===== src/rtl/alu_pkg.sv =====
// alu_pkg: shared opcode/state encodings and the counter-width helper for alu_seq.
package alu_pkg;

  // 3-bit opcode space.
  typedef enum logic [2:0] {
    OP_ADD = 3'b000,
    OP_SUB = 3'b001,
    OP_AND = 3'b010,
    OP_OR  = 3'b011,
    OP_XOR = 3'b100,
    OP_SHL = 3'b101,
    OP_SHR = 3'b110,
    OP_MUL = 3'b111
  } alu_op_e;

  // Control FSM states.
  typedef enum logic [1:0] {
    ST_IDLE = 2'd0,
    ST_EXEC = 2'd1,
    ST_DONE = 2'd2
  } alu_state_e;

  // Ceiling log2; counters are sized clog2(WIDTH+1) so they can hold WIDTH itself.
  function automatic int clog2(input int value);
    int res;
    int v;
    res = 0;
    v = value - 1;
    while (v > 0) begin
      res = res + 1;
      v = v >> 1;
    end
    return res;
  endfunction

endpackage


===== src/rtl/alu_seq_if.sv =====
// alu_seq_if: operation request and result channels of alu_seq.
// Optional macro ALU_SEQ_OVF_FLAG_EN adds the signed-overflow flag vf.
//
// Handshake rules (both channels): a transfer happens at a rising clk edge
// where valid && ready are both 1. The producer holds its payload stable while
// valid is high; ready may not depend combinationally on valid. in_ready is a
// pure decode of the FSM state, and r/flags stay frozen while out_valid is high
// until out_ready completes the transfer.
interface alu_seq_if #(
  parameter int WIDTH = 4
);
  logic             in_valid;
  logic             in_ready;
  logic [WIDTH-1:0] a;
  logic [WIDTH-1:0] b;
  logic [2:0]       op;
  logic             out_valid;
  logic             out_ready;
  logic [WIDTH-1:0] r;
  logic             cf;
  logic             sf;
  logic             zf;
`ifdef ALU_SEQ_OVF_FLAG_EN
  logic             vf;

  modport master (
    output in_valid, a, b, op, out_ready,
    input  in_ready, out_valid, r, cf, sf, zf, vf
  );

  modport slave (
    input  in_valid, a, b, op, out_ready,
    output in_ready, out_valid, r, cf, sf, zf, vf
  );
`else
  modport master (
    output in_valid, a, b, op, out_ready,
    input  in_ready, out_valid, r, cf, sf, zf
  );

  modport slave (
    input  in_valid, a, b, op, out_ready,
    output in_ready, out_valid, r, cf, sf, zf
  );
`endif
endinterface


===== src/rtl/alu_mul_iter.sv =====
// alu_mul_iter: iterative unsigned shift-add multiplier, one partial product per
// cycle for WIDTH cycles after start_i. done_o flags the cycle whose edge
// performs the final step; product_o then carries the completed product.
module alu_mul_iter
  import alu_pkg::*;
#(
  parameter int WIDTH = 4
) (
  input  logic               clk,
  input  logic               rst_n,
  input  logic               start_i,
  input  logic [WIDTH-1:0]   a_i,
  input  logic [WIDTH-1:0]   b_i,
  output logic               done_o,
  output logic [2*WIDTH-1:0] product_o
);

  localparam int CW = clog2(WIDTH + 1);

  // acc holds {partial high half, remaining multiplier bits}.
  logic [2*WIDTH-1:0] acc_q, acc_d;
  logic [WIDTH-1:0]   mcand_q, mcand_d;
  logic [CW-1:0]      cnt_q, cnt_d;
  logic               busy_q, busy_d;
  logic [WIDTH:0]     hi_sum;
  logic [2*WIDTH-1:0] step;

  // One shift-add step: conditionally add the multiplicand, then shift right.
  always_comb begin
    hi_sum = {1'b0, acc_q[2*WIDTH-1:WIDTH]} + (acc_q[0] ? {1'b0, mcand_q} : '0);
    step   = {hi_sum, acc_q[WIDTH-1:1]};
  end

  // Load on start, otherwise iterate while busy.
  always_comb begin
    acc_d   = acc_q;
    mcand_d = mcand_q;
    cnt_d   = cnt_q;
    busy_d  = busy_q;
    if (start_i) begin
      acc_d   = {{WIDTH{1'b0}}, b_i};
      mcand_d = a_i;
      cnt_d   = CW'(WIDTH);
      busy_d  = 1'b1;
    end else if (busy_q) begin
      acc_d = step;
      cnt_d = cnt_q - CW'(1);
      if (cnt_q == CW'(1)) begin
        busy_d = 1'b0;
      end
    end
  end

  // Multiplier state registers.
  always_ff @(posedge clk or negedge rst_n) begin
    if (!rst_n) begin
      acc_q   <= '0;
      mcand_q <= '0;
      cnt_q   <= '0;
      busy_q  <= 1'b0;
    end else begin
      acc_q   <= acc_d;
      mcand_q <= mcand_d;
      cnt_q   <= cnt_d;
      busy_q  <= busy_d;
    end
  end

  assign done_o    = busy_q && (cnt_q == CW'(1));
  assign product_o = step;

endmodule


===== src/rtl/alu_seq.sv =====
// alu_seq: handshaked WIDTH-bit ALU with registered result/flags, bit-serial
// shifts and an iterative multiplier.
// Optional macro ALU_SEQ_OVF_FLAG_EN adds the signed-overflow flag vf.
module alu_seq
  import alu_pkg::*;
#(
  parameter int WIDTH = 4
) (
  input  logic       clk,
  input  logic       rst_n,
  alu_seq_if.slave   bus,
  output alu_state_e state_o
);

  localparam int CW = clog2(WIDTH + 1);
  localparam logic [WIDTH:0] WIDTH_V = (WIDTH + 1)'(WIDTH);

  alu_state_e       state_q, state_d;
  alu_op_e          op_q, op_d, op_in;
  logic [WIDTH-1:0] sh_q, sh_d;
  logic [CW-1:0]    cnt_q, cnt_d;
  logic [WIDTH-1:0] r_q, r_d;
  logic             cf_q, cf_d;
  logic             sf_q, sf_d;
  logic             zf_q, zf_d;

  logic             accept;
  logic             b_zero;
  logic             b_big;
  logic             shift_multi;
  logic             exec_last;
  logic [WIDTH:0]   sum;
  logic [WIDTH:0]   diff;
  logic             ld;
  logic [WIDTH-1:0] res;
  logic             c;
  logic             mul_done;
  logic [2*WIDTH-1:0] mul_prod;

  assign op_in       = alu_op_e'(bus.op);
  assign accept      = bus.in_valid && (state_q == ST_IDLE);
  assign b_zero      = (bus.b == '0);
  assign b_big       = ({1'b0, bus.b} >= WIDTH_V);
  assign shift_multi = ((op_in == OP_SHL) || (op_in == OP_SHR)) && !b_zero && !b_big;
  assign sum         = {1'b0, bus.a} + {1'b0, bus.b};
  assign diff        = {1'b0, bus.a} - {1'b0, bus.b};
  assign exec_last   = (op_q == OP_MUL) ? mul_done : (cnt_q == CW'(1));

  alu_mul_iter #(.WIDTH(WIDTH)) u_mul (
    .clk       (clk),
    .rst_n     (rst_n),
    .start_i   (accept && (op_in == OP_MUL)),
    .a_i       (bus.a),
    .b_i       (bus.b),
    .done_o    (mul_done),
    .product_o (mul_prod)
  );

  // FSM state register.
  always_ff @(posedge clk or negedge rst_n) begin
    if (!rst_n) begin
      state_q <= ST_IDLE;
    end else begin
      state_q <= state_d;
    end
  end

  // FSM next state: multi-cycle ops detour through EXEC.
  always_comb begin
    state_d = state_q;
    case (state_q)
      ST_IDLE: begin
        if (accept) begin
          state_d = ((op_in == OP_MUL) || shift_multi) ? ST_EXEC : ST_DONE;
        end
      end
      ST_EXEC: begin
        if (exec_last) begin
          state_d = ST_DONE;
        end
      end
      ST_DONE: begin
        if (bus.out_ready) begin
          state_d = ST_IDLE;
        end
      end
      default: state_d = ST_IDLE;
    endcase
  end

  // FSM outputs: handshake signals are pure state decodes.
  always_comb begin
    bus.in_ready  = (state_q == ST_IDLE);
    bus.out_valid = (state_q == ST_DONE);
    state_o       = state_q;
  end

  // Datapath next state: single-cycle results at accept, shift/mul steps in EXEC.
  always_comb begin
    op_d  = op_q;
    sh_d  = sh_q;
    cnt_d = cnt_q;
    r_d   = r_q;
    cf_d  = cf_q;
    sf_d  = sf_q;
    zf_d  = zf_q;
    ld    = 1'b0;
    res   = '0;
    c     = 1'b0;
    case (state_q)
      ST_IDLE: begin
        if (accept) begin
          op_d  = op_in;
          sh_d  = bus.a;
          cnt_d = CW'(bus.b);
          ld    = 1'b1;
          case (op_in)
            OP_ADD: begin
              res = sum[WIDTH-1:0];
              c   = sum[WIDTH];
            end
            OP_SUB: begin
              res = diff[WIDTH-1:0];
              c   = diff[WIDTH];
            end
            OP_AND: res = bus.a & bus.b;
            OP_OR:  res = bus.a | bus.b;
            OP_XOR: res = bus.a ^ bus.b;
            OP_SHL, OP_SHR: begin
              if (b_zero) begin
                res = bus.a;
              end else if (b_big) begin
                res = '0;
                c   = (op_in == OP_SHL) ? bus.a[WIDTH-1] : bus.a[0];
              end else begin
                ld = 1'b0;
              end
            end
            default: ld = 1'b0;
          endcase
        end
      end
      ST_EXEC: begin
        if (op_q == OP_MUL) begin
          if (mul_done) begin
            ld  = 1'b1;
            res = mul_prod[WIDTH-1:0];
            c   = |mul_prod[2*WIDTH-1:WIDTH];
          end
        end else begin
          if (op_q == OP_SHL) begin
            sh_d = {sh_q[WIDTH-2:0], 1'b0};
            c    = sh_q[WIDTH-1];
          end else begin
            sh_d = {1'b0, sh_q[WIDTH-1:1]};
            c    = sh_q[0];
          end
          cnt_d = cnt_q - CW'(1);
          if (cnt_q == CW'(1)) begin
            ld  = 1'b1;
            res = sh_d;
          end
        end
      end
      default: ;
    endcase
    if (ld) begin
      r_d  = res;
      cf_d = c;
      sf_d = res[WIDTH-1];
      zf_d = (res == '0);
    end
  end

  // Datapath registers; result and flags hold until the next load.
  always_ff @(posedge clk or negedge rst_n) begin
    if (!rst_n) begin
      op_q  <= OP_ADD;
      sh_q  <= '0;
      cnt_q <= '0;
      r_q   <= '0;
      cf_q  <= 1'b0;
      sf_q  <= 1'b0;
      zf_q  <= 1'b0;
    end else begin
      op_q  <= op_d;
      sh_q  <= sh_d;
      cnt_q <= cnt_d;
      r_q   <= r_d;
      cf_q  <= cf_d;
      sf_q  <= sf_d;
      zf_q  <= zf_d;
    end
  end

  assign bus.r  = r_q;
  assign bus.cf = cf_q;
  assign bus.sf = sf_q;
  assign bus.zf = zf_q;

`ifdef ALU_SEQ_OVF_FLAG_EN
  logic vf_q, vf_d;

  // Signed overflow is only meaningful for ADD/SUB; every other op clears it.
  always_comb begin
    vf_d = vf_q;
    if (accept) begin
      case (op_in)
        OP_ADD:  vf_d = (bus.a[WIDTH-1] == bus.b[WIDTH-1]) && (sum[WIDTH-1] != bus.a[WIDTH-1]);
        OP_SUB:  vf_d = (bus.a[WIDTH-1] != bus.b[WIDTH-1]) && (diff[WIDTH-1] != bus.a[WIDTH-1]);
        default: vf_d = 1'b0;
      endcase
    end
  end

  // Overflow flag register.
  always_ff @(posedge clk or negedge rst_n) begin
    if (!rst_n) begin
      vf_q <= 1'b0;
    end else begin
      vf_q <= vf_d;
    end
  end

  assign bus.vf = vf_q;
`endif

endmodule


===== src/flat_wrapper.sv =====
// flat-port wrapper written by rule: the top's interface ports become plain ports
module alu_seq_flat import alu_pkg::*;
#(
  parameter int WIDTH = 4
)
  (clk, rst_n, state_o, bus_in_valid, bus_a, bus_b, bus_op, bus_out_ready, bus_in_ready, bus_out_valid, bus_r, bus_cf, bus_sf, bus_zf);
  alu_seq_if #(.WIDTH(WIDTH)) bus_i ();
  input  logic clk;
  input  logic rst_n;
  output alu_state_e state_o;
  input wire logic [$bits(bus_i.in_valid)-1:0] bus_in_valid;
  input wire logic [$bits(bus_i.a)-1:0] bus_a;
  input wire logic [$bits(bus_i.b)-1:0] bus_b;
  input wire logic [$bits(bus_i.op)-1:0] bus_op;
  input wire logic [$bits(bus_i.out_ready)-1:0] bus_out_ready;
  output wire logic [$bits(bus_i.in_ready)-1:0] bus_in_ready;
  output wire logic [$bits(bus_i.out_valid)-1:0] bus_out_valid;
  output wire logic [$bits(bus_i.r)-1:0] bus_r;
  output wire logic [$bits(bus_i.cf)-1:0] bus_cf;
  output wire logic [$bits(bus_i.sf)-1:0] bus_sf;
  output wire logic [$bits(bus_i.zf)-1:0] bus_zf;
  assign bus_i.in_valid = bus_in_valid;
  assign bus_i.a = bus_a;
  assign bus_i.b = bus_b;
  assign bus_i.op = bus_op;
  assign bus_i.out_ready = bus_out_ready;
  assign bus_in_ready = bus_i.in_ready;
  assign bus_out_valid = bus_i.out_valid;
  assign bus_r = bus_i.r;
  assign bus_cf = bus_i.cf;
  assign bus_sf = bus_i.sf;
  assign bus_zf = bus_i.zf;
  alu_seq #(.WIDTH(WIDTH)) u_core (.clk(clk), .rst_n(rst_n), .bus(bus_i), .state_o(state_o));
endmodule

===== config.mk =====
export PLATFORM = ihp-sg13g2
export DESIGN_NAME = alu_seq_flat
export DESIGN_NICKNAME = d
export VERILOG_FILES = /design/src/rtl/alu_pkg.sv /design/src/rtl/alu_seq_if.sv /design/src/rtl/alu_mul_iter.sv /design/src/rtl/alu_seq.sv /design/src/flat_wrapper.sv
export SDC_FILE = /design/constraint.sdc
export NUM_CORES = 1
export LEC_CHECK = 0
export ABC_AREA = 1
export ABC_CLOCK_PERIOD_IN_PS = 2070
export BUFFER_PORTS_ARGS = -buffer_cell sg13g2_buf_2
export CORE_MARGIN = 20
export CORE_UTILIZATION = 64
export CTS_CLUSTER_DIAMETER = 30
export DETAILED_ROUTE_END_ITERATION = 8
export PLACE_DENSITY_LB_ADDON = 0.25
export SYNTH_ARGS = -nofsm -noshare
export SYNTH_HDL_FRONTEND = slang
export SYNTH_SLANG_ARGS = --single-unit

===== constraint.sdc =====
create_clock -name clk -period 2.07 [get_ports clk]
set_input_delay 0.3105 -clock clk [delete_from_list [all_inputs] [get_ports clk]]
set_output_delay 0.3105 -clock clk [all_outputs]
set_load 0.1 [all_outputs]

===== ihp-sg13g2_excerpts/config.mk =====
# Excerpt of ihp-sg13g2/config.mk
# The design's config.mk overrides what is set with ?=.
export DONT_USE_CELLS += \
sg13g2_lgcp_1 \
sg13g2_sighold \
sg13g2_slgcp_1 \
sg13g2_dfrbp_2
export MIN_ROUTING_LAYER    ?= Metal2
export MAX_ROUTING_LAYER    ?= Metal5

===== ihp-sg13g2_excerpts/tech.lef =====
# Excerpt of ihp-sg13g2/lef/sg13g2_tech.lef
LAYER Metal1
  TYPE ROUTING ;
  DIRECTION HORIZONTAL ;
  PITCH 0.42 ;
  WIDTH 0.16 ;
END Metal1
LAYER Metal2
  TYPE ROUTING ;
  DIRECTION VERTICAL ;
  PITCH 0.48 ;
  WIDTH 0.20 ;
END Metal2
LAYER Metal3
  TYPE ROUTING ;
  DIRECTION HORIZONTAL ;
  PITCH 0.42 ;
  WIDTH 0.20 ;
END Metal3
LAYER Metal4
  TYPE ROUTING ;
  DIRECTION VERTICAL ;
  PITCH 0.48 ;
  WIDTH 0.20 ;
END Metal4
LAYER Metal5
  TYPE ROUTING ;
  DIRECTION HORIZONTAL ;
  PITCH 0.42 ;
  WIDTH 0.20 ;
END Metal5
# Excerpt of ihp-sg13g2/lef/sg13g2_stdcell.lef
SITE CoreSite
  CLASS CORE ;
  SIZE 0.48 BY 3.78 ;
END CoreSite

===== ihp-sg13g2_excerpts/setRC.tcl =====
# Excerpt of ihp-sg13g2/setRC.tcl
# kohm/um and pF/um, for estimates until the routed wires are extracted.
set_layer_rc -layer Metal2 -resistance 2.53519E-03 -capacitance 1.69121E-04
set_layer_rc -layer Metal3 -resistance 1.54329E-03 -capacitance 1.82832E-04
set_layer_rc -layer Metal4 -resistance 6.31424E-04 -capacitance 1.66454E-04
set_layer_rc -layer Metal5 -resistance 6.84051E-04 -capacitance 8.57431E-05
set_wire_rc -signal -resistance 2.07259E-03 -capacitance 1.73072E-04
set_wire_rc -clock -resistance 2.48603E-03 -capacitance 1.44812E-04

===== ihp-sg13g2_excerpts/cells.lib =====
/* Parts of the Liberty data used for synthesis and timing (excerpt, values as in the source).
   Cells: for some kinds of gate, the type with the most instances after synthesis of run 1. Some
   cells of the worst setup path after synthesis of run 1 are included. Some of that path's arcs
   have their delay table, in full. Further tables are examples, with their first few index points
   only. Other cells, attributes and tables are omitted. */
/* ihp-sg13g2/lib/sg13g2_stdcell_typ_1p20V_25C.lib */
library (sg13g2_stdcell_typ_1p20V_25C) {
  delay_model : table_lookup;
  capacitive_load_unit (1,pf);
  leakage_power_unit : "1pW";
  time_unit : "1ns";
  voltage_unit : "1V";
  nom_temperature : 25;
  nom_voltage : 1.2;
  operating_conditions (sg13g2_stdcell_typ_1p20V_25C) {
    process : 1;
    temperature : 25;
    voltage : 1.2;
  }
  lu_table_template (TIMING_DELAY_7x7ds1) {
    variable_1 : input_net_transition;
    variable_2 : total_output_net_capacitance;
  }
  power_lut_template (passive_POWER_7x1ds1) {
    variable_1 : input_transition_time;
  }
  cell (sg13g2_dfrbpq_1) {
    area : 48.9888;
    cell_leakage_power : 510.516;
    pin (Q) {
      direction : "output";
      function : "IQ";
    }
    pin (CLK) {
      direction : "input";
      capacitance : 0.00276968;
      internal_power () {
        rise_power (passive_POWER_7x1ds1) {
          index_1 ("0.0186, 0.0966");
          values ( \
            "0.0110468, 0.0106605" \
          );
        }
      }
    }
    pin (D) {
      direction : "input";
      capacitance : 0.00141962;
    }
    pin (RESET_B) {
      direction : "input";
      capacitance : 0.00508666;
    }
    ff (IQ,IQN) {
      clear : "RESET_B'";
      clocked_on : "CLK";
      next_state : "D";
    }
  }
  cell (sg13g2_inv_1) {
    area : 5.4432;
    cell_leakage_power : 63.0032;
    pin (Y) {
      direction : "output";
      function : "!(A)";
    }
    pin (A) {
      direction : "input";
      capacitance : 0.00286745;
    }
  }
  cell (sg13g2_inv_4) {
    area : 10.8864;
    pin (Y) {
      direction : "output";
      function : "!(A)";
      timing () {
        related_pin : "A";
        timing_sense : negative_unate;
        timing_type : combinational;
        cell_rise (TIMING_DELAY_7x7ds1) {
          index_1 ("0.0186, 0.0966, 0.174, 0.3294, 0.6408, 1.263, 2.5074");
          index_2 ("0.001, 0.0936, 0.156, 0.2592, 0.432, 0.72, 1.2");
          values ( \
            "0.01671, 0.0844096, 0.127816, 0.19952, 0.319393, 0.519524, 0.852236", \
            "0.031066, 0.126824, 0.17191, 0.243966, 0.363921, 0.563875, 0.897199", \
            "0.0379709, 0.16034, 0.210845, 0.285806, 0.406411, 0.6062, 0.939507", \
            "0.0459545, 0.212193, 0.275806, 0.363018, 0.491678, 0.694287, 1.02737", \
            "0.0547583, 0.287164, 0.373185, 0.487323, 0.642389, 0.864387, 1.20605", \
            "0.0626853, 0.384039, 0.507319, 0.662527, 0.868879, 1.14411, 1.53181", \
            "0.0663318, 0.503964, 0.678712, 0.903827, 1.19042, 1.56368, 2.05668" \
          );
        }
      }
    }
    pin (A) {
      direction : "input";
      capacitance : 0.0112211;
    }
  }
  cell (sg13g2_nand2_1) {
    area : 7.2576;
    cell_leakage_power : 81.2456;
    pin (Y) {
      direction : "output";
      function : "!(A*B)";
      timing () {
        related_pin : "B";
        timing_sense : negative_unate;
        timing_type : combinational;
        cell_fall (TIMING_DELAY_7x7ds1) {
          index_1 ("0.0186, 0.0966, 0.174, 0.3294, 0.6408, 1.263, 2.5074");
          index_2 ("0.001, 0.0234, 0.039, 0.0648, 0.108, 0.18, 0.3");
          values ( \
            "0.0350609, 0.128175, 0.191859, 0.297118, 0.473446, 0.766725, 1.25585", \
            "0.0596944, 0.16506, 0.229528, 0.335047, 0.5114, 0.805367, 1.2942", \
            "0.0739712, 0.196359, 0.264002, 0.370969, 0.547623, 0.84148, 1.33094", \
            "0.0923331, 0.247586, 0.323694, 0.43819, 0.618674, 0.913244, 1.40263", \
            "0.116725, 0.327295, 0.421046, 0.55329, 0.750662, 1.05624, 1.54838", \
            "0.151386, 0.445147, 0.56843, 0.735453, 0.970356, 1.31214, 1.83084", \
            "0.202186, 0.606791, 0.781096, 1.00635, 1.30755, 1.72415, 2.31785" \
          );
        }
      }
    }
    pin (A) {
      direction : "input";
      capacitance : 0.00288593;
    }
    pin (B) {
      direction : "input";
      capacitance : 0.00297812;
    }
  }
  cell (sg13g2_o21ai_1) {
    area : 9.072;
    cell_leakage_power : 126.64;
    pin (Y) {
      direction : "output";
      function : "!((A1+A2)*B1)";
    }
    pin (A1) {
      direction : "input";
      capacitance : 0.00337155;
    }
    pin (A2) {
      direction : "input";
      capacitance : 0.0033406;
    }
    pin (B1) {
      direction : "input";
      capacitance : 0.00320963;
    }
  }
}

---- Word-level counts from Yosys, hierarchy flattened ----
Cells that the tools add are included.
operators by class
  add/sub/neg operators ................... 5
  $lt $le $gt $ge ......................... 1
  eq/ne operators ......................... 17
  mux-type cells .......................... 45
  bitwise gates (word level) .............. 3
  reductions and logical operators ........ 21
operators with widths
  operator                                              count
  two-way mux 4 bit                                     9
  one-hot mux 4 bit (6 select lines)                    1
  == test 3 bit (second input constant)                 6
  two-way mux 1 bit                                     17
  two-way mux 8 bit                                     2
  one-hot mux 4 bit (2 select lines)                    2
  two-way mux 3 bit                                     4
  == test 3 x 1 -> 1 bit (second input constant)        3
  zero test 4 bit                                       2
  two-way mux 2 bit                                     4
  == test 3 x 2 -> 1 bit (second input constant)        2
  one-hot mux 1 bit (2 select lines)                    3
  one-hot mux 2 bit (3 select lines)                    1
  one-hot mux 3 bit (2 select lines)                    1
  AND reduction 3 bit                                   2
  subtractor 3 x 1 -> 3 bit (second input constant)     2
  adder 4 x 4 -> 5 bit                                  1
  adder 4 x 5 -> 5 bit                                  1
  logical AND 1 bit                                     5
  OR reduction 5 bit                                    1
  subtractor 4 x 4 -> 5 bit                             1
  AND 4 bit                                             1
  >= comparator 4 x 3 -> 1 bit (second input constant)  1
  != test 2 x 1 -> 1 bit (second input constant)        2
  other kinds (14)                                      18
storage, ports and cells
  flip-flop bits (word level) ............. 35
  input bits .............................. 15
  output and inout port bits .............. 11

---- Depth between registers and ports, before layout ----
Gate-level depths: netlist of run 1.
  word-level depth ........................ 8
  mapped depth ............................ 14
  gate-level depth less buffers ........... 14

---- Hierarchy ----
Synthesis of run 1 repeated with hierarchy kept, for this count alone.
unflattened totals
  cell total of the unflattened synthesis .. 329
  area, all modules ....................... 4192.7 µm²
by module, submodules not included
  module        times used  cells each  area an instance (µm²)
  alu_seq       1           239         2717.6
  alu_mul_iter  1           90          1475.1

---- Worst setup path before layout of run 1 ----
OpenSTA, ideal clock, no wires.
  path kind ............................... reg-to-reg
  from .................................... reg u_core.state_q[1], in the netlist u_core.state_o[1]
  to ...................................... reg u_core.zf_q, in the netlist u_core.bus.zf
  data arrival time ....................... 1.716 ns
  data required time ...................... 1.951 ns
  path slack .............................. 0.235 ns
  cell stages (with the launch flop) ...... 12
  cells stage by stage .................... dfrbpq_1 -> nor2_2 -> nand2_2 -> inv_4 -> nand3_1 -> and2_1 -> buf_4 -> nor2_2 -> nand2_2 -> nor2_2 -> nand2_1 -> nand2_1
between the ends
  longest elaborated chain between the ends .. 5
ends and longest elaborated chain
  item                                line                RTL
  start: declaration                  alu_seq.sv:18       alu_state_e state_q, state_d;
  start signal: assignment            alu_seq.sv:64       state_q <= state_d;
  zero test 2 bit *                   --
  named net bus_in_ready              flat_wrapper.sv:16  output wire logic [$bits(bus_i.in_ready)-1:0] bus_in_ready;
  logical AND 1 bit                   alu_seq.sv:41       assign accept = bus.in_valid && (state_q == ST_IDLE);
  two-way mux 4 bit                   alu_seq.sv:112      if (accept) begin
  one-hot mux 4 bit (2 select lines)  alu_seq.sv:110      case (state_q)
  zero test 4 bit                     alu_seq.sv:171      zf_d = (res == '0);
  end signal: assignment              alu_seq.sv:192      zf_q <= zf_d;
  end: declaration                    alu_seq.sv:25       logic zf_q, zf_d;
Mark *: on every way through the listed nets, which the timed path passes. The rest lies on a longest branch.
A chain may end at the register's enable or synchronous reset.

---- Worst setup path in the final report of run 1 ----
  from .................................... reg u_core.state_q[1], in the netlist u_core.state_o[1]
  to ...................................... reg u_core.zf_q, in the netlist u_core.bus.zf
between the ends
  longest elaborated chain between the ends .. 5
ends and longest elaborated chain
  item                                line
  zero test 2 bit                     alu_seq.sv:41, alu_seq.sv:110
  logical AND 1 bit                   alu_seq.sv:41
  two-way mux 4 bit                   alu_seq.sv:112
  one-hot mux 4 bit (2 select lines)  alu_seq.sv:110
  zero test 4 bit                     alu_seq.sv:171
Parallel ways exist; a longest one is shown, timed or not.

---- The excerpt's cells in the synthesized netlist of run 1 ----
instances and area
  cell                           count  area (µm²)
  nand2_1                        84     609.6
  inv_1                          46     250.4
  dfrbpq_1                       34     1665.6
  o21ai_1                        32     290.3
  inv_4                          1      10.9
  types not in the excerpt (21)  139    1306.3
  all cells                      336    4133.1

---- Worst setup path after synthesis of run 1, arc by arc ----
OpenSTA, ideal clock, no wires.
start of the path
  path kind ............................... reg-to-reg
  launch clock arrival .................... 0.0000 ns
arcs
  cell      pins      edge in and out  slew at the input (ns)  fanout  load (pF)  cell delay (ns)
  dfrbpq_1  CLK to Q  rise to fall     0.0000                  3       0.1083     0.3881
  nor2_2    B to Y    fall to rise     0.3321                  4       0.1119     0.4990
  nand2_2   A to Y    rise to fall     0.4924                  9       0.0379     0.2643
  inv_4     A to Y    fall to rise     0.2068                  6       0.0215     0.0687
  nand3_1   B to Y    rise to fall     0.0584                  1       0.0025     0.0758
  and2_1    B to X    fall to fall     0.0505                  1       0.0036     0.0826
  buf_4     A to X    fall to fall     0.0236                  6       0.0229     0.0800
  nor2_2    A to Y    fall to rise     0.0324                  2       0.0089     0.0676
  nand2_2   B to Y    rise to fall     0.0590                  1       0.0058     0.0571
  nor2_2    A to Y    fall to rise     0.0439                  1       0.0031     0.0534
  nand2_1   B to Y    rise to fall     0.0393                  1       0.0028     0.0495
  nand2_1   A to Y    fall to rise     0.0406                  1       0.0014     0.0299
end of the path
  data arrival time ....................... 1.7161 ns
  data required time ...................... 1.9506 ns
  path slack .............................. 0.2345 ns

==> flow_summary.json, run 1 <==
{
  "start_kind": "flop",
  "rrSetupSlack_ns": 0.70,
  "p_comb_share_pct": 35.2,
  "std_cell_rows": 20,
  "fin_worst_skew_ns": 0.00635,
  "p_sw_uw": 962,
  "arrival_ns": 1.47,
  "synth_cells": 336,
  "drt-vias-per-instance": 5.98,
  "rr_startpoint": "u_core.state_o[1]",
  "setup_ws_ns": 0.704,
  "crit_path_end": "u_core.bus.zf",
  "vias": 2271,
  "clock_tree.htree_level_count": 3,
  "tapCellCount": 0,
  "ys_warn_count": 1,
  "clock_latency_ns": 0.22,
  "finalCritPeriodShare_pct": 66.0,
  "wire_per_inst_um": 20.4,
  "p_per_area_nw_per_um2": 584,
  "wl_metal2_um": 3980,
  "postCtsSetupBuffers": 0,
  "grt.total_usage_pct": 7.81,
  "tightestPinTransition_ns": 0.317,
  "drtIter0Drc": 119,
  "slowest_stage": "dfrbpq_1",
  "io_buffers": 25,
  "hpwl_um": 6370,
  "cts.clk_slew.worst_paths_ns": 0.04,
  "crit_chain": "inv_1, nand2_1, inv_2, buf_1, o21ai_1, and2_1, nor2_2, nand2_2, nor2_2, nand2_1, nand2_1",
  "die_h_um": 120,
  "start_util_pct": 68.2,
  "path_delay_family": "simple AND/OR/NAND/NOR gates",
  "hold_violations": 0,
  "drv_fanout": 0,
  "die_w_um": 120,
  "die-area_um2": 14500,
  "cts_hold_buf": 0,
  "core-area_um2": 6060,
  "crit_start": "u_core.state_o[1]",
  "grt_max_degree": 9,
  "holdWs_ns": 0.289,
  "irDropWorstVdd_uv": 27000,
  "cts_buffers": 9,
  "ctsLongestPathBuffers": 2,
  "cts_num_sinks": 34,
  "drc": 0,
  "n_fill_cell": 305,
  "dr_wl_metal4_um": 408,
  "wl_metal3_um": 3370,
  "period_needed_ns": 1.37,
  "tritoncts": "done",
  "nets": 391,
  "syn_avg_cell_area_um2": 12.3,
  "cap_viol_max_count": 0,
  "crit_buf_inv": 3,
  "relSlewSlack_pct": 87.4,
  "final.setup.tns_ns": 0,
  "cp-end-kind": "flop",
  "final_common_cell": "nand2_1",
  "status": "completed",
  "synth_fp_nets": 351,
  "power_frac_seq_pct": 52.6,
  "crit_required_ns": 2.17,
  "n_antenna_cell": 0,
  "grt_pass1_vias": 2217,
  "cp.depth": 11,
  "place_area_um2": 4380,
  "drv_slew": 0,
  "critPathMaxStageDelay_ns": 0.19,
  "hp-class": "flop to flop",
  "syn_to_final_growth_pct": 9.92,
  "dr.pass1.iters": 4,
  "seq_area_frac_synth_pct": 40.3,
  "multiInputGateArea_um2": 2130,
  "antenna_found_initial": 0,
  "grt_pass1_wl_um": 12700,
  "r2r_cells": 11,
  "synth_area_um2": 4130,
  "cp_max_fo": 8,
  "synth.distinct_cells": 26,
  "swShare_pct": 36.3,
  "r2r-end": "u_core.bus.zf",
  "dpl_worst_slack_ns": 0.615,
  "drive_gt1_share_pct": 13.4,
  "final_cell_mix": "84 x nand2_1, 52 x inv_1, 34 x dfrbpq_1, 32 x o21ai_1, 32 x nand3_1",
  "pin_count": 26,
  "intPower_uw": 1690,
  "synth-seq-cells": 34,
  "worst-setup-path-type": "flop to flop",
  "p_clk_share_pct": 12.2,
  "clockRootBuffer": "buf_4",
  "overflow": 0,
  "stdcell_area_um2": 4540,
  "path_common_cell": "nand2_1",
  "regArea_um2": 1670,
  "setup_violations": 0,
  "max_freq_ghz": 0.732,
  "p_leak_uw": 0.114,
  "cts.repair.resized": 0,
  "rsz0062_at_grt": "false",
  "antenna_left": 0,
  "routed_wl_um": 7760,
  "power_uw": 2650,
  "place_congestion": 0.515
}
## worst min-delay path by stage
stage	start	endpoint	slack [ns]	cells after the start
after floorplan	u_core.op_q[1]	u_core.op_q[1]	0.28	2
after global placement	u_core.bus.r[0]	u_core.bus.r[0]	0.28	2
after detailed placement	u_core.bus.r[0]	u_core.bus.r[0]	0.28	2
after CTS	bus_out_ready	u_core.state_o[1]	0.29	3
after global routing	rst_n	u_core.bus.r[2]	0.29	1
final	u_core.bus.r[0]	u_core.bus.r[0]	0.29	2
## power groups by stage
stage               Combinational [uW]  Clock [uW]  Sequential, uW
floorplan                          522           0            1590
global placement                   912           0            1400
detailed placement                 931           0            1410
CTS                                935         330            1400
global route                      1020         358            1420
finish                             933         324            1390
## routing by layer
metal   track usage (%)  share of wire [%]  vias up
Metal1                -                  -     1186
Metal2             20.2                 51      999
Metal3             12.0                 43       82
Metal4            0.100                5.3        4
Metal5                0               0.14        -
## worst min-delay path, stage by stage (launching register included)
cell      delay, ns
dfrbpq_1       0.18
inv_1          0.03
a21oi_1        0.05
## area by class of cell
cell class | count | share of cell area (%)
Timing Repair Buffer | 34 | 6.43
Inverter | 51 | 6.39
Multi-Input combinational cell | 246 | 46.9
Clock inverter | 6 | 0.719
Sequential cell | 34 | 36.7
Clock buffer | 9 | 2.88
## metrics by stage
step	util, %	std cells
final	75.0	380
after global routing	75.0	380
after CTS	75.0	380
after detailed placement	72.3	365
after global placement	72.3	365
after floorplan	-	336
## Yosys cell counts
cell type / count / share of area [%]
nand2_1: 84 / 15
inv_1: 46 / 6.1
dfrbpq_1: 34 / 40
nand3_1: 32 / 7.0
o21ai_1: 32 / 7.0
nor2_1: 29 / 5.1
a21oi_1: 24 / 5.3
nor2_2: 6 / 1.6
nor3_1: 6 / 1.3
xnor2_1: 6 / 2.1
nor2b_1: 5 / 1.1
inv_2: 4 / 0.70
nand2b_1: 4 / 0.88
a22oi_1: 3 / 0.79
buf_1: 3 / 0.53
nand2_2: 3 / 0.79
nor3_2: 3 / 1.2
and2_1: 2 / 0.44
nand3b_1: 2 / 0.61
nand4_1: 2 / 0.53
a21o_1: 1 / 0.31
buf_2: 1 / 0.22
buf_4: 1 / 0.35
inv_4: 1 / 0.26
mux2_1: 1 / 0.44
xor2_1: 1 / 0.35
## sequential cells by signal (all words and copies together) (netlist names)
| signal | count |
|---|---|
| u_core.bus.cf | 1 |
| u_core.sh_q | 4 |
| u_core.cnt_q | 3 |
| u_core.u_mul.acc_q | 8 |
| u_core.u_mul.busy_q | 1 |
| u_core.bus.zf | 1 |
| u_core.bus.r | 3 |
| u_core.u_mul.mcand_q | 4 |
| u_core.op_q | 3 |
| u_core.u_mul.cnt_q | 3 |
| u_core.state_o | 2 |
| u_core.bus.sf | 1 |
## cell families after synthesis
logic type                Yosys count  share of synthesized area, %
DFF                                34                          40.3
AOI/OAI and AO/OA                  60                          13.4
muxes                               1                         0.439
and+or+nand+nor                   178                          35.3
xor gates and xnor gates            7                          2.46
buffers and inverters              56                          8.12
Note: power is estimated with default switching activity, not from simulation.
==> run 2, diff against run 1 <==
--- a/config.mk
+++ b/config.mk
@@ -6,10 +6,10 @@
 export NUM_CORES = 1
 export LEC_CHECK = 0
 export ABC_AREA = 1
-export ABC_CLOCK_PERIOD_IN_PS = 2070
+export ABC_CLOCK_PERIOD_IN_PS = 1200
 export BUFFER_PORTS_ARGS = -buffer_cell sg13g2_buf_2
 export CORE_MARGIN = 20
-export CORE_UTILIZATION = 64
+export CORE_UTILIZATION = 54
 export CTS_CLUSTER_DIAMETER = 30
 export DETAILED_ROUTE_END_ITERATION = 8
 export PLACE_DENSITY_LB_ADDON = 0.25
==> constraint.sdc (replaced) <==
create_clock -name clk -period 1.2 [get_ports clk]
set_input_delay 0.18 -clock clk [delete_from_list [all_inputs] [get_ports clk]]
set_output_delay 0.18 -clock clk [all_outputs]
set_load 0.1 [all_outputs]
==> flow_summary.json, run 2 (synthesized netlist as in run 1, its figures left out) <==
{
  "n_antenna_cell": 0,
  "irDropWorstVdd_uv": 8630,
  "hold_path.startpoint": "bus_out_ready",
  "dr_wl_metal4_um": 491,
  "regMostFlops": "u_core.u_mul.acc_q",
  "hold_violations": 0,
  "ctsLongestPathBuffers": 2,
  "start_util_pct": 57.2,
  "r2r_cells": 12,
  "violations": "setup timing",
  "power_uw": 4760,
  "relSlewSlack_pct": 90.7,
  "dr.pass1.iters": 4,
  "drc": 0,
  "die_h_um": 127,
  "clockRootBuffer": "buf_4",
  "worst-setup-path-type": "flop to flop",
  "max_freq_ghz": 0.825,
  "p_leak_uw": 0.159,
  "fin_worst_skew_ns": 0.00502,
  "tritoncts": "done",
  "final_cell_mix": "80 x nand2_1, 50 x buf_1, 47 x inv_1",
  "start_kind": "flop",
  "io_buffers": 25,
  "finalCritPeriodShare_pct": 101,
  "wire_per_inst_um": 19.5,
  "rsz0062_at_grt": "true",
  "final_common_cell": "nand2_1",
  "hpwl_um": 6790,
  "p_clk_share_pct": 11.8,
  "clock_latency_ns": 0.22,
  "arrival_ns": 1.32,
  "tightestPinTransition_ns": 0.233,
  "p_per_area_nw_per_um2": 945,
  "grt_pass1_vias": 2460,
  "hold_end": "u_core.state_o[1]",
  "cts.clk_slew.worst_paths_ns": 0.04,
  "crit_start": "u_core.op_q[1]",
  "largest_reg_flops": 8,
  "cp_max_fo": 4,
  "drtIter0Drc": 120,
  "pin_count": 26,
  "intPower_uw": 3030,
  "crit_required_ns": 1.31,
  "dp.cells": 403,
  "period_needed_ns": 1.21,
  "power_frac_seq_pct": 51.0,
  "setup_violations": 2,
  "cap_viol_max_count": 0,
  "stdcell_area_um2": 5040,
  "p_comb_share_pct": 37.3,
  "nets": 441,
  "overflow": 0,
  "r2r-end": "u_core.bus.zf",
  "reg_top3": "u_core.u_mul.acc_q (8), u_core.sh_q (4), u_core.u_mul.mcand_q (4)",
  "die_w_um": 127,
  "die-area_um2": 16300,
  "holdPathStages": 3,
  "std_cell_rows": 22,
  "drv_slew": 0,
  "status": "complete, but fails checks",
  "antenna_left": 0,
  "core-area_um2": 7220,
  "holdWs_ns": 0.175,
  "p_sw_uw": 1740,
  "hp-class": "primary input to flop",
  "cts_buffers": 9,
  "grt.total_usage_pct": 7.53,
  "grt_max_degree": 9,
  "antenna_found_initial": 0,
  "drive_gt1_share_pct": 20.5,
  "n_fill_cell": 386,
  "wl_metal2_um": 4410,
  "drt-vias-per-instance": 5.71,
  "cts_num_sinks": 34,
  "place_congestion": 0.504,
  "cts_hold_buf": 0,
  "rr_startpoint": "u_core.op_q[1]",
  "clock_tree.htree_level_count": 3,
  "vias": 2455,
  "tapCellCount": 0,
  "routed_wl_um": 8390,
  "post-route-util_pct": 69.8,
  "grt_pass1_wl_um": 14000,
  "final-instance-count-excl-fill": 430,
  "syn_to_final_growth_pct": 22.0,
  "rrSetupSlack_ns": -0.01,
  "wl_metal3_um": 3490,
  "place_area_um2": 4740,
  "cp-end-kind": "flop",
  "swShare_pct": 36.5,
  "drv_fanout": 0,
  "setup_ws_ns": -0.0126
}
-- run 2: worst max path at each step --
stage / to
floorplan: u_core.bus.zf
global placement: u_core.bus.zf
detailed placement: u_core.bus.zf
CTS: u_core.bus.zf
global route: u_core.bus.zf
finish: u_core.bus.zf
-- run 2: layer usage --
| metal | part of all wire (%) | track usage (%) | vias to the layer above |
|---|---|---|---|
| Metal1 | - | - | 1294 |
| Metal2 | 53 | 20.0 | 1087 |
| Metal3 | 42 | 11.2 | 74 |
| Metal4 | 5.9 | 0 | 0 |
| Metal5 | 0 | 0 | - |
-- run 2: per-stage QoR --
stage	TNS, ns	setup WS [ns]
floorplan	-8.59	-0.434
global placement	-0.110	-0.0767
detailed placement	-0.235	-0.0829
CTS	0	0.0226
global route	-0.467	-0.112
finish	-0.0154	-0.0126
-- run 2: power by group through the flow --
stage	Combinational, uW	Sequential, uW	Clock [uW]
floorplan	947	2760	0
global placement	1670	2430	0
detailed placement	1700	2440	0
CTS	1710	2430	571
global route	1930	2470	618
finish	1770	2430	561
-- run 2: area by class of cell --
type,instances,area [um2],area share [%]
Clock inverter,6,32.7,0.648
Sequential cell,34,1670,33.2
Clock buffer,9,131,2.59
Timing Repair Buffer,84,691,13.7
Multi-Input combinational cell,246,2220,43.9
Inverter,51,299,5.94
-- run 2: critical path: stages (launching register included) --
cell	delay (ns)
dfrbpq_1	0.19
nand3_1	0.13
inv_1	0.09
nand3_1	0.15
buf_1	0.11
nor2_2	0.10
a21oi_2	0.09
nand2_2	0.05
nor2_2	0.04
nand2_2	0.03
nor2_2	0.04
nand2_2	0.03
nand2_1	0.04
-- run 2: repair_timing --
action,in CTS,in global routing
setup endpoints to repair,0,8
hold endpoints to repair,0,0
gates resized for setup,0,14
setup buffers,0,12
==> run 3, diff against run 2 <==
--- a/config.mk
+++ b/config.mk
@@ -5,7 +5,7 @@
 export SDC_FILE = /design/constraint.sdc
 export NUM_CORES = 1
 export LEC_CHECK = 0
-export ABC_AREA = 1
+export ABC_AREA = 0
 export ABC_CLOCK_PERIOD_IN_PS = 1200
 export BUFFER_PORTS_ARGS = -buffer_cell sg13g2_buf_2
 export CORE_MARGIN = 20
==> flow_summary.json, run 3 <==
{
  "final-instance-count-excl-fill": 412,
  "rr_startpoint": "u_core.op_q[2]",
  "synth.distinct_cells": 30,
  "synth_top_area_cell": "dfrbpq_1",
  "io_buffers": 25,
  "crit_buf_inv": 1,
  "drc": 0,
  "crit_required_ns": 1.30,
  "cts.clk_slew.worst_paths_ns": 0.04,
  "die_h_um": 128,
  "dp.cells": 392,
  "wl_metal2_um": 4960,
  "r2r_cells": 8,
  "max_freq_ghz": 0.812,
  "largest_reg_flops": 8,
  "crit_path_end": "u_core.bus.zf",
  "synth_cells": 302,
  "dpl_worst_slack_ns": -0.0503,
  "drive_gt1_share_pct": 18.0,
  "pin_count": 26,
  "clock_latency_ns": 0.23,
  "tritoncts": "done",
  "rrSetupSlack_ns": -0.03,
  "cap_viol_max_count": 0,
  "critPathMaxStageDelay_ns": 0.19,
  "cts_buffers": 9,
  "p_leak_uw": 0.155,
  "regMostFlops": "u_core.u_mul.acc_q",
  "grt.total_usage_pct": 7.84,
  "place_congestion": 0.484,
  "nets": 423,
  "antenna_found_initial": 0,
  "n_antenna_cell": 0,
  "drtIter0Drc": 145,
  "synth_common_cells": "40 x nand2_1, 39 x o21ai_1, 34 x dfrbpq_1",
  "clockRootBuffer": "buf_4",
  "vias": 2493,
  "grt_pass1_vias": 2435,
  "dr_wl_metal4_um": 285,
  "cts_num_sinks": 34,
  "syn_to_final_growth_pct": 23.6,
  "synth_area_leaders": "dfrbpq_1 40%, o21ai_1 8.4%, nand2_1 6.9%",
  "fin_worst_skew_ns": 0.00788,
  "synth-xor-area-share_pct": 5.16,
  "p_per_area_nw_per_um2": 1030,
  "synthSimpleGateAreaFrac_pct": 29.7,
  "core-area_um2": 7300,
  "cp_max_fo": 3,
  "grt_pass1_wl_um": 14300,
  "r2r-end": "u_core.bus.zf",
  "synth_ff_type": "dfrbpq_1",
  "irDropWorstVdd_uv": 10700,
  "setup_violations": 1,
  "seq_area_frac_synth_pct": 39.5,
  "drv_slew": 0,
  "hp-class": "primary input to flop",
  "die-area_um2": 16500,
  "hpwl_um": 7320,
  "hold_violations": 0,
  "path_common_cell": "o21ai_1",
  "start_kind": "flop",
  "synthMuxAreaShare_pct": 3.87,
  "final_cell_mix": "65 x buf_1, 39 x o21ai_1, 39 x buf_2, 36 x nand2_1, 29 x dfrbpq_1",
  "holdWs_ns": 0.147,
  "tapCellCount": 0,
  "drv_fanout": 0,
  "ys_warn_count": 1,
  "clock_tree.htree_level_count": 3,
  "drt-vias-per-instance": 6.05,
  "wl_metal3_um": 3890,
  "place_area_um2": 4960,
  "dr.pass1.iters": 4,
  "final_common_cell": "buf_1",
  "relSlewSlack_pct": 87.4,
  "start_util_pct": 57.7,
  "synth_compound_gate_area_share_pct": 17.8,
  "finalCritPeriodShare_pct": 103,
  "std_cell_rows": 22,
  "ctsLongestPathBuffers": 2,
  "grt_max_degree": 9,
  "antenna_left": 0,
  "overflow": 0,
  "reg_top3": "u_core.u_mul.acc_q (8), u_core.sh_q (4), u_core.u_mul.mcand_q (4)",
  "worst-setup-path-type": "flop to flop",
  "setup_ws_ns": -0.0312,
  "synth-seq-cells": 34,
  "synth_area_um2": 4220,
  "n_fill_cell": 382,
  "cp.depth": 8,
  "routed_wl_um": 9140,
  "crit_chain": "nand3_1, buf_4, nor4_2, o21ai_1, a221oi_1, and2_2, nand4_1, o21ai_1",
  "status": "complete, but fails checks",
  "slowest_stage": "dfrbpq_2",
  "synth_top_area_share_pct": 39.5,
  "synth_fp_nets": 317,
  "arrival_ns": 1.33,
  "cp-end-kind": "flop",
  "path_delay_family": "simple AND/OR/NAND/NOR gates",
  "syn_avg_cell_area_um2": 14.0,
  "period_needed_ns": 1.23,
  "synth_comb_area_leader": "simple AND/OR/NAND/NOR gates",
  "final.setup.tns_ns": -0.0312,
  "cts_hold_buf": 0,
  "wire_per_inst_um": 22.2,
  "tightestPinTransition_ns": 0.315,
  "die_w_um": 128,
  "stdcell_area_um2": 5210,
  "rsz0062_at_grt": "true",
  "yosysMostFrequentCell": "nand2_1",
  "crit_start": "u_core.op_q[2]",
  "violations": "setup timing"
}
==> run 3: cell count changes after synthesis, sizes merged, moves of 13 or more <==
| cell | before | now |
|---|---|---|
| nand2 | 87 | 41 |
| inv | 51 | 11 |
| and2 | 2 | 15 |
| nand3 | 32 | 13 |
==> run 3: logic make-up after synthesis <==
| family | Yosys count |
|---|---|
| buffers and inverters | 24 |
| AOI/OAI and AO/OA | 78 |
| xor gates and xnor gates | 15 |
| and+or+nand+nor | 142 |
| muxes | 9 |
| DFF | 34 |
==> run 3: repair_timing <==
action	4_1_cts	5_1_grt
setup buffers	0	8
endpoints found under the setup margin	3	16
gates resized for setup	1	16
pin swaps	2	11
==> run 3: report_power, final <==
group | total, uW | switching [uW] | internal, uW
combinational | 2240 | 1430 | 815
clock | 580 | 290 | 290
sequential | 2530 | 264 | 2270
total | 5360 | 1980 | 3370
==> run 3: worst min path at each step <==
stage,cells past startpoint,slack (ns),end,from
6_report,3,0.15,u_core.state_o[1],bus_out_ready
4_1_cts,3,0.14,u_core.state_o[1],bus_out_ready
5_1_grt,3,0.14,u_core.state_o[1],bus_out_ready
2_1_floorplan,2,0.26,u_core.sh_q[1],u_core.sh_q[1]
3_3_place_gp,2,0.27,u_core.bus.r[1],u_core.bus.r[1]
3_5_place_dp,2,0.27,u_core.bus.r[1],u_core.bus.r[1]
==> run 3: per-stage QoR <==
stage | utilization [%] | power (uW)
global placement | 68.0 | 4630
global route | 71.4 | 5640
floorplan | - | 4080
finish | 71.4 | 5360
CTS | 70.2 | 5270
detailed placement | 68.0 | 4690
==> run 3: area by class of cell <==
class                   instances  area [um2]  share of cell area (%)
multi-input cells             244        2430                    46.6
flip-flops and latches         34        1670                    32.1
repair buffers                108         884                    17.0
clock buffers                   9         131                    2.51
inverters                      11        59.9                    1.15
clock inverters                 6        32.7                   0.627
==> run 3: worst min-delay path: stages <==
cell      delay [ns]
buf_2           0.05
nand2b_1        0.06
nand2_1         0.05
==> run 3: per-layer routing <==
metal / part of all wire, % / vias up / track usage [%]
Metal1: - / 1296 / -
Metal5: 0 / - / 0
Metal2: 54 / 1141 / 20.3
Metal4: 3.1 / 0 / 0
Metal3: 43 / 56 / 12.1
